### src/rtl/id_ex_stage.sv
// ID/EX pipeline register with load-use hazard detection, bubble insertion
// and saturating stall/flush event counters.
module id_ex_stage #(
  parameter int DW = 32,
  parameter int CW = 16
) (
  input  logic          clk,
  input  logic          rst_n,
  // ID-stage instruction
  input  logic          IF_ID_Valid,
  input  logic [4:0]    IF_ID_RS,
  input  logic [4:0]    IF_ID_RT,
  input  logic [4:0]    IF_ID_RD,
  input  logic          IF_ID_UsesRT,
  input  logic          IF_ID_RegWrite,
  input  logic          IF_ID_MemRead,
  input  logic          IF_ID_MemWrite,
  input  logic          IF_ID_MemtoReg,
  input  logic          IF_ID_ALUSrc,
  input  logic [3:0]    IF_ID_ALUCtrl,
  input  logic [DW-1:0] IF_ID_RS_data,
  input  logic [DW-1:0] IF_ID_RT_data,
  input  logic [DW-1:0] IF_ID_Imm,
  input  logic [DW-1:0] IF_ID_PC,
  // pipeline control
  input  logic          Flush,
  input  logic          Hold,
  input  logic          CntClr,
  // registered stage contents
  output logic          ID_EX_Valid,
  output logic [4:0]    ID_EX_RS,
  output logic [4:0]    ID_EX_RT,
  output logic [4:0]    ID_EX_RD,
  output logic          ID_EX_UsesRT,
  output logic          ID_EX_RegWrite,
  output logic          ID_EX_MemRead,
  output logic          ID_EX_MemWrite,
  output logic          ID_EX_MemtoReg,
  output logic          ID_EX_ALUSrc,
  output logic [3:0]    ID_EX_ALUCtrl,
  output logic [DW-1:0] ID_EX_RS_data,
  output logic [DW-1:0] ID_EX_RT_data,
  output logic [DW-1:0] ID_EX_Imm,
  output logic [DW-1:0] ID_EX_PC,
  // hazard outputs
  output logic          PCWrite,
  output logic          IF_ID_Write,
  output logic          Stall,
  output logic [CW-1:0] StallCnt,
  output logic [CW-1:0] FlushCnt
);

  typedef struct packed {
    logic          valid;
    logic [4:0]    rs;
    logic [4:0]    rt;
    logic [4:0]    rd;
    logic          uses_rt;
    logic          reg_write;
    logic          mem_read;
    logic          mem_write;
    logic          mem_to_reg;
    logic          alu_src;
    logic [3:0]    alu_ctrl;
    logic [DW-1:0] rs_data;
    logic [DW-1:0] rt_data;
    logic [DW-1:0] imm;
    logic [DW-1:0] pc;
  } stage_t;

  localparam logic [CW-1:0] CNT_MAX = '1;

  stage_t        stage_q, stage_d;
  logic [CW-1:0] stall_cnt_q, stall_cnt_d;
  logic [CW-1:0] flush_cnt_q, flush_cnt_d;
  logic          hz;
  logic          stall;
  logic          src_match;

  // Load in EX whose destination feeds the instruction now in ID.
  assign src_match = (stage_q.rd == IF_ID_RS) | (IF_ID_UsesRT & (stage_q.rd == IF_ID_RT));
  assign hz        = stage_q.valid & stage_q.mem_read & (stage_q.rd != 5'd0) & IF_ID_Valid & src_match;
  // A flush kills the dependent instruction, and a hold freezes everything,
  // so either one suppresses the stall.
  assign stall     = hz & ~Flush & ~Hold;

  assign Stall       = stall;
  assign PCWrite     = ~(stall | Hold);
  assign IF_ID_Write = ~(stall | Hold);

  // Next stage contents: hold > flush/stall bubble > load from ID.
  always_comb begin
    // NOTE: every signal gets a default first so no path leaves it unassigned,
    // which would otherwise infer a latch.
    stage_d = stage_q;
    if (Hold) begin
      stage_d = stage_q;
    end else if (Flush || stall) begin
      // Bubble: kill validity and every state-changing control bit; the
      // remaining fields keep their old values since nothing consumes them.
      stage_d.valid      = 1'b0;
      stage_d.reg_write  = 1'b0;
      stage_d.mem_read   = 1'b0;
      stage_d.mem_write  = 1'b0;
      stage_d.mem_to_reg = 1'b0;
    end else begin
      stage_d.valid      = IF_ID_Valid;
      stage_d.rs         = IF_ID_RS;
      stage_d.rt         = IF_ID_RT;
      stage_d.rd         = IF_ID_RD;
      stage_d.uses_rt    = IF_ID_UsesRT;
      stage_d.rs_data    = IF_ID_RS_data;
      stage_d.rt_data    = IF_ID_RT_data;
      stage_d.imm        = IF_ID_Imm;
      stage_d.pc         = IF_ID_PC;
      // Invalid slots carry no control so they can never write anything.
      stage_d.reg_write  = IF_ID_Valid & IF_ID_RegWrite;
      stage_d.mem_read   = IF_ID_Valid & IF_ID_MemRead;
      stage_d.mem_write  = IF_ID_Valid & IF_ID_MemWrite;
      stage_d.mem_to_reg = IF_ID_Valid & IF_ID_MemtoReg;
      stage_d.alu_src    = IF_ID_Valid & IF_ID_ALUSrc;
      stage_d.alu_ctrl   = IF_ID_Valid ? IF_ID_ALUCtrl : 4'd0;
    end
  end

  // Saturating event counters; clear wins over increment, hold freezes both.
  always_comb begin
    stall_cnt_d = stall_cnt_q;
    flush_cnt_d = flush_cnt_q;
    if (!Hold) begin
      if (CntClr) begin
        stall_cnt_d = '0;
        flush_cnt_d = '0;
      end else begin
        if (stall && (stall_cnt_q != CNT_MAX)) stall_cnt_d = stall_cnt_q + 1'b1;
        if (Flush && (flush_cnt_q != CNT_MAX)) flush_cnt_d = flush_cnt_q + 1'b1;
      end
    end
  end

  // State registers; reset empties the stage and zeroes the counters.
  always_ff @(posedge clk or negedge rst_n) begin
    // NOTE: sequential state uses non-blocking assignments so all flops
    // sample their inputs from the same pre-edge values.
    if (!rst_n) begin
      stage_q     <= '0;
      stall_cnt_q <= '0;
      flush_cnt_q <= '0;
    end else begin
      stage_q     <= stage_d;
      stall_cnt_q <= stall_cnt_d;
      flush_cnt_q <= flush_cnt_d;
    end
  end

  assign ID_EX_Valid    = stage_q.valid;
  assign ID_EX_RS       = stage_q.rs;
  assign ID_EX_RT       = stage_q.rt;
  assign ID_EX_RD       = stage_q.rd;
  assign ID_EX_UsesRT   = stage_q.uses_rt;
  assign ID_EX_RegWrite = stage_q.reg_write;
  assign ID_EX_MemRead  = stage_q.mem_read;
  assign ID_EX_MemWrite = stage_q.mem_write;
  assign ID_EX_MemtoReg = stage_q.mem_to_reg;
  assign ID_EX_ALUSrc   = stage_q.alu_src;
  assign ID_EX_ALUCtrl  = stage_q.alu_ctrl;
  assign ID_EX_RS_data  = stage_q.rs_data;
  assign ID_EX_RT_data  = stage_q.rt_data;
  assign ID_EX_Imm      = stage_q.imm;
  assign ID_EX_PC       = stage_q.pc;
  assign StallCnt       = stall_cnt_q;
  assign FlushCnt       = flush_cnt_q;

endmodule
### config.mk
export PLATFORM = asap7
export DESIGN_NAME = id_ex_stage
export DESIGN_NICKNAME = d
export VERILOG_FILES = /design/src/rtl/id_ex_stage.sv
export SDC_FILE = /design/constraint.sdc
export NUM_CORES = 1
export LEC_CHECK = 0
export BUFFER_PORTS_ARGS = -buffer_cell BUFx2_ASAP7_75t_R
export CAP_MARGIN = 40
export CORE_MARGIN = 1
export CORE_UTILIZATION = 38
export CORNER = TC
export CTS_BUF_LIST = BUFx8_ASAP7_75t_R
export DETAILED_ROUTE_END_ITERATION = 8
export GPL_TIMING_DRIVEN = 0
export PLACE_DENSITY = 0.69
export SLEW_MARGIN = 20
export SYNTH_ARGS = -nofsm -noshare
export SYNTH_HDL_FRONTEND = slang
export SYNTH_SLANG_ARGS = --single-unit
### constraint.sdc
# times in ps, capacitances in fF
create_clock -name clk -period 544 [get_ports clk]
set_input_delay 163.2 -clock clk [delete_from_list [all_inputs] [get_ports clk]]
set_output_delay 163.2 -clock clk [all_outputs]
set_load 0.5 [all_outputs]
Yosys cells after proc, flatten, opt, wreduce, memory -nomap -nowiden
Index checks and enable logic that the tools add are counted.
{"block": "classes", "add_sub_neg": 2, "multipliers": 0, "div_mod_pow": 0, "order_cmp": 0, "n_eq_ne": 4, "shifts": 0, "muxes": 7, "n_bitwise": 18, "n_reduce_logical": 9}
{"cell": "16-bit 2-to-1 mux", "n": 4}
{"cell": "16-bit by 1-bit adder with 16-bit output, second input constant", "n": 2}
{"cell": "16-bit != test, second input constant", "n": 2}
{"cell": "1-bit bitwise AND", "n": 12}
{"cell": "5-bit equality test", "n": 2}
{"cell": "4-bit 2-to-1 mux", "n": 2}
{"cell": "2-bit AND reduction", "n": 3}
{"cell": "5-bit nonzero test", "n": 1}
{"cell": "1-bit inverter", "n": 4}
{"cell": "2-bit nonzero test", "n": 2}
{"cell": "1-bit logical AND", "n": 2}
{"cell": "1-bit OR", "n": 2}
{"cell": "1-bit logical OR", "n": 1}
{"cell": "1-bit 2-to-1 mux", "n": 1}
{"block": "word_totals", "register_bits": 186, "latch_bits": 0, "mem_bits_rw": 0, "romBits": 0, "input_bits": 159, "word_cells": 57, "n_memories": 0}

Depth between registers and ports, before layout
Gate-level depths: netlist of the first run.
{"block": "logic_depth", "word_depth": 9, "mapped_depth": 9, "mapped_depth_nobuf": 5}

Least setup slack after synthesis of the first run
No wires, ideal clock.
{"block": "synth_path", "kind": "input-to-output", "start": "input IF_ID_RS[4]", "end": "output PCWrite", "arrival_ps": 394.9, "path_slack_ps": -14.1, "stages": 9, "cell_sequence": "XOR2x2 -> AND5x1 -> AO21x1 -> BUFx3 -> BUFx2 -> BUFx3 -> AND2x2 -> NOR2x1 -> BUFx2"}
{"block": "synth_between", "elab_chain_len": 7}
{"element": "start, declared", "line_no": "11", "source": "input logic [4:0] IF_ID_RS,"}
{"element": "5-bit equality test", "line_no": "81", "source": "assign src_match = (stage_q.rd == IF_ID_RS) | (IF_ID_UsesRT & (stage_q.rd == IF_ID_RT));"}
{"element": "1-bit OR", "line_no": "81"}
{"element": "1-bit bitwise AND", "line_no": "82", "source": "assign hz = stage_q.valid & stage_q.mem_read & (stage_q.rd != 5'd0) & IF_ID_Valid & src_match;"}
{"element": "1-bit bitwise AND (2 in series)", "line_no": "85", "source": "assign stall = hz & ~Flush & ~Hold;"}
{"element": "net Stall", "line_no": "48", "source": "output logic Stall,"}
{"element": "1-bit OR"}
{"element": "1-bit inverter"}
{"element": "end, declared", "line_no": "46", "source": "output logic PCWrite,"}
The timed path passes the listed nets, and every way through them passes these cells.

Worst setup path after layout of the first run
{"block": "layout_path", "start": "input IF_ID_RS[0]", "end": "output IF_ID_Write"}
{"block": "layout_between", "elab_chain_len": 7}
{"element": "5-bit equality test", "line_no": "81"}
{"element": "1-bit OR", "line_no": "81"}
{"element": "1-bit bitwise AND", "line_no": "82"}
{"element": "1-bit bitwise AND (2 in series)", "line_no": "85"}
{"element": "1-bit OR", "line_no": "89", "source": "assign IF_ID_Write = ~(stall | Hold);"}
{"element": "1-bit inverter", "line_no": "89"}
{"element": "end, declared", "line_no": "47", "source": "output logic IF_ID_Write,"}
No other way between the ends.

==> key figures, run 1 <==
Status
  • Status: completed

Yosys
  • Cell variety after synth: 31
  • Sequential fraction of the synthesis area: 0.447
  • Yosys reg bits: 186
  • Synth Instances: 974
  • Cell area after synthesis: 158 sq um
  • Synth warnings: 1
  • Syn_area_per_cell: 0.162 sq um
  • Synth area leader: DFFASRHQNx1
  • Area share of the largest cell type after synthesis: 0.447
  • Largest cells by area after synthesis: DFFASRHQNx1 (45%), AO211x2 (21%), OA21x2 (9.9%)

Setup path
  • Crit path largest cell delay: 42 ps
  • Buffers and inverters on the worst path: 4
  • Startpoint types: input port
  • Crit path cell chain: BUFx6f, XOR2x2, AND5x2, AO21x1, BUFx6f, BUFx12f, AND2x4, NOR2x2, BUFx2
  • Most used cell, CP: BUFx6f
  • CP max-delay cell: AND5x2
  • Crit Path Max Fanout: 6
  • Crit. End Element: output pin
  • Register-to-register setup slack: 139 ps
  • CP Class: in -> out
  • Required @ worst endpoint: 381 ps
  • Crit path DAT: 365 ps
  • Largest delay contributor family on the critical path: buffers and inverters

CTS
  • Htree depth: 4
  • TritonCTS clock tree: done
  • Root Driver: BUFx8
  • Cts hold-fix bufs: 0
  • Num Clock Sinks: 186
  • Num CTS Buffers: 17
  • Worst-path clk slew: 22 ps
  • Clock Path Buffers: 2
  • Latest clock arrival within the worst-skew pair: 68 ps

GRT
  • Largest net degree at the start of global routing: 83
  • First-pass GRT wire length: 6240 um
  • Grt ovf: 0
  • Vias in the first global route: 11.0k
  • GRT Overall Usage: 0.0992

Place
  • Port bufs: 346
  • HPWL Detailed: 3190 um
  • Placed instance area: 197 sq um
  • GPL Wtd Cong: 0.566

STA
  • Fin crit share: 0.971
  • F_max: 1890 MHz
  • Min Tclk post-route: 528 ps
  • RSZ-0062 raised after global routing: false
  • Slew HR: 0.596
  • Worst Tran Pin Value: 129 ps
  • Clock skew: 5.75 ps
  • Slew Viols, Final: 0
  • Endpoints failing hold: 0
  • Setup violators final: 0

Run
  • Max-cap violation count: 0

Detailed routing
  • Antenna Nets Post-Route: 0
  • Wirelength per Cell: 2.46 um
  • Wl on M2: 1530 um
  • DR pass1 iterations: 4
  • Avg Vias per Cell: 6.94
  • WL final: 4160 um
  • DR vias: 11.7k
  • # DRC: 0
  • DR WL M3: 1890 um
  • DR iter-0 viols: 224
  • WL M4: 474 um

Hold path
  • Hold Path Class: reg -> reg

Finish
  • Share of cells above drive strength 1: 0.529
  • Diode count: 0
  • Layout area overhead: 28.2%
  • Final Net Count: 1688
  • Final instance area: 202 sq um

Pwr
  • Power per cell area: 4900 nW/um^2
  • Peak supply drop: 0.00208 V
  • Pleak: 141 nW
  • Final Total Pwr: 0.990 mW

Floorplanning
  • Die H: 22.4 um
  • Core Region: 411 sq um
  • Initial Util: 0.384
  • I/O pin count: 348
  • Horiz. Die Dim: 22.4 um
  • # rows: 75
  • Die Footprint: 501 sq um
cells in the final DEF (no fill, tap or decap), types with 6 or more instances in the layout:
cell type,Yosys,final
TIEHIx1,1,186
AND4x1,11,11
AO211x2,144,144
AND3x1,10,10
DFFASRHQNx1,186,186
BUFx6f,2,6
OA31x2,11,11
BUFx2,65,401
OR3x1,20,20
OR5x1,7,7
INVx1,196,196
NOR2x1,28,27
AND5x1,17,16
XOR2x2,7,7
AO21x1,17,17
OR4x1,9,9
INVx2,0,6
AND2x2,16,15
BUFx8,0,22
BUFx3,21,27
AO32x1,7,7
AO221x1,8,8
OAI21x1,8,8
NAND2x1,8,8
OR2x2,8,8
OA21x2,153,153
final cells by class:
class                      count  area (sq um)
clock buffer                  21          3.67
clock inverter                11         0.831
sequential                   186          70.5
multi-input combinational    503          72.1
fill                        2044           209
tap                          150          4.37
buffer                        85          6.94
tie                          186          8.14
inverter                     196          8.57
timing repair buffer         354          27.1
per-layer routing:
layer	global-route usage	share of wire	vias up
M1	-	-	4270
M2	0.221	0.37	6451
M3	0.185	0.45	802
M4	0.0417	0.11	213
M5	0.0432	0.064	2
M6	0	0	0
M7	0	0	-
where the power goes:
part | switching, mW | internal [mW]
clock network | 0.148 | 0.138
registers | 0.0266 | 0.398
logic | 0.134 | 0.146
total | 0.308 | 0.682
state kept, by name, indices dropped and copies added (netlist names):
register / cells
ID_EX_RS: 5
StallCnt: 16
ID_EX_MemWrite: 1
ID_EX_Imm: 32
ID_EX_RegWrite: 1
ID_EX_MemRead: 1
ID_EX_RT: 5
ID_EX_ALUSrc: 1
ID_EX_PC: 32
ID_EX_ALUCtrl: 4
FlushCnt: 16
ID_EX_MemtoReg: 1
ID_EX_RS_data: 32
ID_EX_UsesRT: 1
ID_EX_RT_data: 32
ID_EX_Valid: 1
ID_EX_RD: 5
metrics by stage:
step / hold WS, ps / instances / TNS (ps) / worst slack, ps / util
floorplan: 61.0 / 1159 / 0 / 1.13 / -
global placement: 68.2 / 1655 / -151 / -67.3 / 0.476
detailed placement: 68.3 / 1657 / -150 / -67.6 / 0.478
CTS: 67.9 / 1690 / -3.74 / -3.74 / 0.491
global route: 70.0 / 1692 / 0 / 7.17 / 0.492
finish: 69.0 / 1692 / 0 / 16.0 / 0.492
kinds of logic (layout without fill, tap and decap cells):
kind of cell,after synthesis,count (layout),share of synthesized area
XOR/XNOR,7,7,0.00712
other,1,186,0.000277
AND/OR/NAND/NOR,136,136,0.0826
buffers and inverters,284,667,0.0979
AO/OA/AOI/OAI,360,360,0.365
flip-flops,186,186,0.447
final timing paths:
kind                                start                 to  cells after the start
max in group asynchronous           rst_n  ID_EX_RT_data[23]                      3
min in group asynchronous           rst_n        StallCnt[4]                      1
min reg2reg                ID_EX_MemtoReg     ID_EX_MemtoReg                      2
max                           IF_ID_RS[0]        IF_ID_Write                      9
max reg2reg                   ID_EX_RD[0]  ID_EX_RS_data[18]                      9
min                        ID_EX_MemtoReg     ID_EX_MemtoReg                      2
worst reg2reg max path, stage by stage, from the launching register on:
cell	delay [ps]
DFFASRHQNx1	83
XOR2x2	38
AND5x2	30
AO21x1	25
BUFx6f	21
BUFx3	20
AOI21x1	50
BUFx3	49
BUFx2	41
OA21x2	30
cells in the mapped netlist (all sizes together):
cell type,count
OR2,8
AO22,3
AO221,8
OR5,7
OR3,20
XOR2,7
OA22,1
AND5,17
AND3,10
OA211,2
AND2,16
INV,196
AOI211,2
OA21,153
NOR3,2
AND4,11
OAI21,8
OA31,11
NAND2,8
AOI21,3
NOR2,28
AOI22,1
AO211,144
BUF,88
OR4,9
AO21,17
AO32,7
TIEHI,1
DFFASRHQN,186
timing repair:
action,4_1_cts,5_1_grt
pin swaps,8,0
gates resized for setup,22,1
endpoints found under the setup margin,3,1
setup buffers,3,3
(Power assumes the default switching activity.)
==> run 2, diff against run 1 <==
--- a/config.mk
+++ b/config.mk
@@ -5,15 +5,15 @@
 export SDC_FILE = /design/constraint.sdc
 export NUM_CORES = 1
 export LEC_CHECK = 0
-export BUFFER_PORTS_ARGS = -buffer_cell BUFx2_ASAP7_75t_R
 export CAP_MARGIN = 40
 export CORE_MARGIN = 1
 export CORE_UTILIZATION = 38
 export CORNER = TC
 export CTS_BUF_LIST = BUFx8_ASAP7_75t_R
 export DETAILED_ROUTE_END_ITERATION = 8
+export DONT_BUFFER_PORTS = 1
 export GPL_TIMING_DRIVEN = 0
-export PLACE_DENSITY = 0.69
+export PLACE_DENSITY = 0.61
 export SLEW_MARGIN = 20
 export SYNTH_ARGS = -nofsm -noshare
 export SYNTH_HDL_FRONTEND = slang
==> run 2 against run 1 <==
Effect of this change: cell area shrank 13%; first-iteration DRC count decreased by 8.5%; sequential cell count unchanged; total power decreased by 8.3%; clock skew grew 0.29 ps; largest power group unchanged.
==> key figures, run 2 (synthesis gave the netlist of run 1 again) <==
Status
  • Status: completed

Finish
  • Final instance area: 176 sq um (-13%)
  • Final Net Count: 1338 (-21%)
  • Share of cells above drive strength 1: 0.389 (-0.139)
  • Commonest non-fill, non-tap cell in the layout: INVx1
  • Most frequent cells in the layout: INVx1 (196), DFFASRHQNx1 (186), TIEHIx1 (186)
  • Layout area overhead: 11.6%
  • Diode count: 0 (unchanged)

Detailed routing
  • # DRC: 0 (unchanged)
  • WL final: 3950 um (-5.0%)
  • Antenna Nets Post-Route: 0 (unchanged)
  • Wirelength per Cell: 2.94 um (+20%)
  • Avg Vias per Cell: 7.54 (+8.7%)
  • WL M4: 533 um (+12%)
  • DR iter-0 viols: 205 (-8.5%)
  • DR vias: 10.1k (-14%)
  • Wl on M2: 1400 um (-8.3%)
  • DR pass1 iterations: 4 (unchanged)
  • DR WL M3: 1700 um (-10%)

Setup path
  • Reg2reg start: ID_EX_RD[0]
  • Crit. End Element: output pin
  • Reg2reg end: ID_EX_ALUCtrl[0]
  • Crit Path Max Fanout: 24 (+18)
  • Crit. Startpoint: IF_ID_RS[4]
  • Crit path DAT: 370 ps (+6 ps)
  • Startpoint types: input port
  • Worst R2R Path Depth: 9 (unchanged)
  • Required @ worst endpoint: 381 ps (about the same)
  • Crit path to: PCWrite
  • CP Class: in -> out
  • Register-to-register setup slack: 148 ps (+9 ps)

GRT
  • First-pass GRT wire length: 5670 um (-9.1%)
  • GRT Overall Usage: 0.0925 (-0.00668)
  • Largest net degree at the start of global routing: 187 (+130%)
  • Vias in the first global route: 9168 (-17%)
  • Grt ovf: 0 (unchanged)

Place
  • GPL Wtd Cong: 0.579 (+2.3%)
  • Port bufs: 0 (-100%)
  • HPWL Detailed: 3000 um (-5.8%)
  • Placed instance area: 170 sq um (-13%)

STA
  • Total negative setup slack: 0 ps (unchanged)
  • RSZ-0062 raised after global routing: false
  • F_max: 1870 MHz (-1.1%)
  • Clock skew: 6.05 ps (+0.294 ps)
  • Slew HR: 0.524 (-0.0724)
  • Worst Tran Pin Value: 152 ps (+23.2 ps)
  • Fin crit share: 0.981 (+0.0103)
  • Setup violators final: 0 (unchanged)
  • Min Tclk post-route: 534 ps (+5.63 ps)
  • Slew Viols, Final: 0 (unchanged)
  • Endpoints failing hold: 0 (unchanged)

Floorplanning
  • Core Region: 411 sq um (unchanged)
  • Initial Util: 0.384 (unchanged)
  • Horiz. Die Dim: 22.4 um (unchanged)
  • # rows: 75 (unchanged)
  • Die H: 22.4 um (unchanged)
  • I/O pin count: 348 (unchanged)
  • Die Footprint: 501 sq um (unchanged)

Pwr
  • Sequential share of power: 0.467 (+0.038)
  • Clk pwr share: 0.317 (+0.028)
  • Switching Share: 0.325 (+0.0141)
  • Switching Power: 0.296 mW (-4.1%)
  • Combinational share of power: 0.217 (-0.065)
  • Pleak: 112 nW (-20%)
  • Internal: 0.612 mW (-10%)
  • Power per cell area: 5160 nW/um^2 (+5.3%)
  • Peak supply drop: 0.00178 V (-15%)

Hold path
  • Hold Path Class: reg -> reg

CTS
  • Num Clock Sinks: 186 (unchanged)
  • Htree depth: 4 (unchanged)
  • Num CTS Buffers: 17 (unchanged)
  • Root Driver: BUFx8
  • Clock Path Buffers: 2 (unchanged)
  • TritonCTS clock tree: done
  • Worst-path clk slew: 22 ps (about the same)
  • Latest clock arrival within the worst-skew pair: 68 ps (about the same)

Run
  • Max-cap violation count: 0 (unchanged)
run 2: how the worst min path moves through the flow:
stage	from	to	slack, ps	cells after the start
floorplan	FlushCnt[15]	FlushCnt[15]	61	1
global placement	FlushCnt[15]	FlushCnt[15]	65	1
detailed placement	FlushCnt[15]	FlushCnt[15]	65	1
CTS	FlushCnt[15]	FlushCnt[15]	65	1
global route	rst_n	ID_EX_PC[29]	62	0
finish	FlushCnt[15]	FlushCnt[15]	66	1
run 2: layer usage:
layer,part of all wire,GRT usage
M6,0,0
M2,0.35,0.194
M3,0.43,0.163
M5,0.081,0.0505
M7,0,0
M4,0.13,0.0549
run 2: power groups by stage:
stage                     logic, mW  clock network (mW)  registers (mW)
after floorplan               0.164                   0           0.429
after global placement        0.191                   0           0.433
after detailed placement      0.192                   0           0.433
after CTS                     0.193               0.293           0.424
after global routing          0.209               0.305           0.426
final                         0.197               0.287           0.424
run 2: critical path, cell delays in order:
cell,delay [ps]
XOR2x2,29
AND5x1,48
AO21x1,23
BUFx10,31
AND2x2,31
NOR2x2,15
BUFx2,25
run 2: what timing repair did:
item / in CTS / in global routing
setup buffers: 1 / 2
endpoints found under the hold margin: 0 / 0
hold buffers: 0 / 0
cloned: 0 / 0
gates resized for setup: 6 / 2
pin swaps: 0 / 0
setup endpoints to repair: 3 / 1
run 2: stage by stage:
stage / std cells / power, mW / util / hold slack (ps) / setup WS, ps
floorplan: 1159 / 0.593 / - / 61.0 / 1.13
global placement: 1309 / 0.624 / 0.414 / 65.4 / -50.0
detailed placement: 1309 / 0.625 / 0.414 / 65.4 / -50.7
CTS: 1339 / 0.910 / 0.427 / 65.3 / 2.17
global route: 1342 / 0.940 / 0.428 / 62.4 / 0.00119
finish: 1342 / 0.908 / 0.428 / 65.9 / 10.4
run 2: final cells by class:
cell class,instances,area (sq um)
fill,1934,235
multi-input combinational,503,71.9
sequential,186,70.5
inverter,196,8.57
tie,186,8.14
buffer,85,6.81
tap,150,4.37
clock buffer,18,3.15
clock inverter,14,2.00
timing repair buffer,4,0.700
==> run 3, diff against run 2 <==
--- a/config.mk
+++ b/config.mk
@@ -7,13 +7,12 @@
 export LEC_CHECK = 0
 export CAP_MARGIN = 40
 export CORE_MARGIN = 1
-export CORE_UTILIZATION = 38
+export CORE_UTILIZATION = 55
 export CORNER = TC
-export CTS_BUF_LIST = BUFx8_ASAP7_75t_R
 export DETAILED_ROUTE_END_ITERATION = 8
 export DONT_BUFFER_PORTS = 1
 export GPL_TIMING_DRIVEN = 0
-export PLACE_DENSITY = 0.61
+export PLACE_DENSITY = 0.8
 export SLEW_MARGIN = 20
 export SYNTH_ARGS = -nofsm -noshare
 export SYNTH_HDL_FRONTEND = slang
==> constraint.sdc (replaced) <==
# times in ps, capacitances in fF
create_clock -name clk -period 440 [get_ports clk]
set_input_delay 132 -clock clk [delete_from_list [all_inputs] [get_ports clk]]
set_output_delay 132 -clock clk [all_outputs]
set_load 0.5 [all_outputs]
==> run 3 against run 2 <==
Effect of this change: the flow now finishes with violations (slew limit, setup timing); clock-buffer cell count rose by 3; global-route usage rose by 3.0 points; sequential share of layout area fell by 0.28 points; critical endpoint unchanged; register-to-register slack got worse by 140 ps; utilization rose by 20 points; largest power group unchanged.
==> key figures, run 3 (synthesis gave the netlist of run 1 again) <==
Floorplanning
  • Die H: 18.9 um (-15%)
  • Horiz. Die Dim: 18.9 um (-15%)
  • Initial Util: 0.558 (+0.174)
  • I/O pin count: 348 (unchanged)
  • # rows: 62 (-17%)
  • Die Footprint: 359 sq um (-28%)
  • Core Region: 283 sq um (-31%)

Status
  • Status: complete, but fails checks
  • Failing checks: slew limit, setup timing

STA
  • F_max: 2190 MHz
  • Final WS setup: -17.1 ps (-27.4 ps)
  • Slew HR: -0.135 (-0.659)
  • Setup violators final: 1 (+1)
  • RSZ-0062 raised after global routing: true
  • Slew Viols, Final: 72 (+72)
  • Worst Tran Pin Value: 363 ps (+211 ps)
  • Clock skew: 7.23 ps (+1.19 ps)
  • Endpoints failing hold: 0 (unchanged)
  • Fin crit share: 1.04
  • Minimum hold slack: 17.8 ps (-48.2 ps)
  • Min Tclk post-route: 457 ps

Finish
  • Share of cells above drive strength 1: 0.399 (+0.00958)
  • Finished Layout Cells: 1330 (-0.89%)
  • Final Util: 0.627 (+0.198)
  • Final Net Count: 1352 (+1.0%)
  • Diode count: 0 (unchanged)
  • Most frequent cells in the layout: INVx1 (196), DFFASRHQNx1 (186), TIEHIx1 (186)
  • Final instance area: 177 sq um (+0.70%)
  • Commonest non-fill, non-tap cell in the layout: INVx1
  • Layout area overhead: 12.4%

Detailed routing
  • Avg Vias per Cell: 7.82 (+3.6%)
  • DR iter-0 viols: 223 (+8.8%)
  • DR vias: 10.4k (+2.7%)
  • WL final: 3770 um (-4.7%)
  • Antenna Nets Post-Route: 0 (unchanged)
  • # DRC: 0 (unchanged)
  • DR pass1 iterations: 4 (unchanged)
  • Wirelength per Cell: 2.83 um (-3.8%)

CTS
  • Num Clock Sinks: 186 (unchanged)
  • Root Driver: BUFx4
  • Clock Path Buffers: 2 (unchanged)
  • Num CTS Buffers: 17 (unchanged)
  • TritonCTS clock tree: done
  • Latest clock arrival within the worst-skew pair: 88 ps (+20 ps)
  • Worst-path clk slew: 19 ps (-3 ps)
  • Htree depth: 4 (unchanged)

Setup path
  • CP Class: reg -> out
  • Required @ worst endpoint: 308 ps (-73 ps)
  • CP max-delay cell: DFFASRHQNx1
  • Crit. End Element: output pin
  • Startpoint types: register
  • Crit path cell chain: XOR2x2, AND4x1, AO21x2, AND2x4, NOR2x2, BUFx3
  • Crit path DAT: 325 ps (-45 ps)
  • Register-to-register setup slack: 10 ps (-138 ps)
  • Crit path largest cell delay: 75 ps (+28 ps)
  • Crit Path Max Fanout: 4 (-83%)

Place
  • Port bufs: 0 (unchanged)
  • Post-Place Cells: 1283 (-2.0%)
  • Placed instance area: 170 sq um (-0.19%)
  • GPL Wtd Cong: 0.596 (+2.9%)
  • HPWL Detailed: 2830 um (-5.6%)

Pwr
  • Final Total Pwr: 1.17 mW (+28%)
  • Peak supply drop: 0.00293 V (+65%)
  • Pleak: 115 nW (+2.6%)
  • Power per cell area: 6570 nW/um^2 (+27%)

Hold path
  • Hold Path Class: in -> async

GRT
  • GRT Overall Usage: 0.123 (+0.0301)
  • Vias in the first global route: 9312 (+1.6%)
  • Largest net degree at the start of global routing: 187 (unchanged)
  • First-pass GRT wire length: 5480 um (-3.3%)
  • Grt ovf: 0 (unchanged)

Run
  • Max-cap violation count: 0 (unchanged)
[run 3: changes by cell type in the layout (fill, tap and decap cells not counted), moves of 2 or more]
cell	previous run	this run
BUFx8	18	1
BUFx3	21	38
INVx4	6	4
INVx3	0	2
INVx2	2	0
AND5x1	17	15
BUFx10	1	16
AND5x2	0	2
[run 3: metrics by stage]
step	setup slack, ps	setup TNS [ps]
after floorplan	-25.3	-31.1
after global placement	-56.7	-109
after detailed placement	-59.2	-116
after CTS	-38.8	-61.6
after global routing	-26.3	-30.8
final	-17.1	-17.1
[run 3: final cells by class]
type / count / area, sq um
tap: 124 / 3.62
buffer: 83 / 6.58
clock buffer: 21 / 3.76
clock inverter: 11 / 1.69
multi-input combinational: 503 / 72.3
sequential: 186 / 70.5
timing repair buffer: 20 / 2.19
tie: 186 / 8.14
inverter: 196 / 8.57
fill: 1320 / 106
[run 3: final timing paths]
kind                       cells after the start          start                end
setup / recovery                               6    ID_EX_RD[1]            PCWrite
hold / removal                                 0          rst_n  ID_EX_RS_data[10]
setup reg to reg                              10    ID_EX_RD[1]  ID_EX_RT_data[27]
hold reg to reg                                1   FlushCnt[15]       FlushCnt[15]
max in group asynchronous                      1          rst_n        ID_EX_RT[1]
min in group clk                               1  IF_ID_MemRead      ID_EX_MemRead
[run 3: worst max-delay path: cells and delay by family (launching register included)]
| kind | cells | cell delay (ps) |
|---|---|---|
| AOI/OAI and AO/OA | 1 | 28 |
| and+or+nand+nor | 3 | 69 |
| xor gates and xnor gates | 1 | 43 |
| buffers and inverters | 1 | 21 |
| DFF | 1 | 75 |
[run 3: layer usage]
layer / wire (um) / track usage / part of all wire / vias up
M2: 1180 / 0.251 / 0.31 / 5681
M7: 0 / 0 / 0 / -
M4: 575 / 0.0725 / 0.15 / 243
M3: 1710 / 0.230 / 0.45 / 870
M5: 296 / 0.0568 / 0.079 / 2
M6: 0 / 0 / 0 / 2
M1: - / - / - / 3598
[run 3: repair_timing]
item / 4_1_cts / 5_1_grt
hold buffers: 0 / 0
setup endpoints to repair: 3 / 83
setup buffers: 6 / 13
resized for setup: 12 / 2
pin swaps: 3 / 9
[run 3: where the power goes]
part	switching, mW	leakage, nW	total (mW)	internal [mW]
logic	0.141	74.7	0.255	0.114
clock network	0.197	6.75	0.384	0.187
registers	0.0330	33.5	0.526	0.493
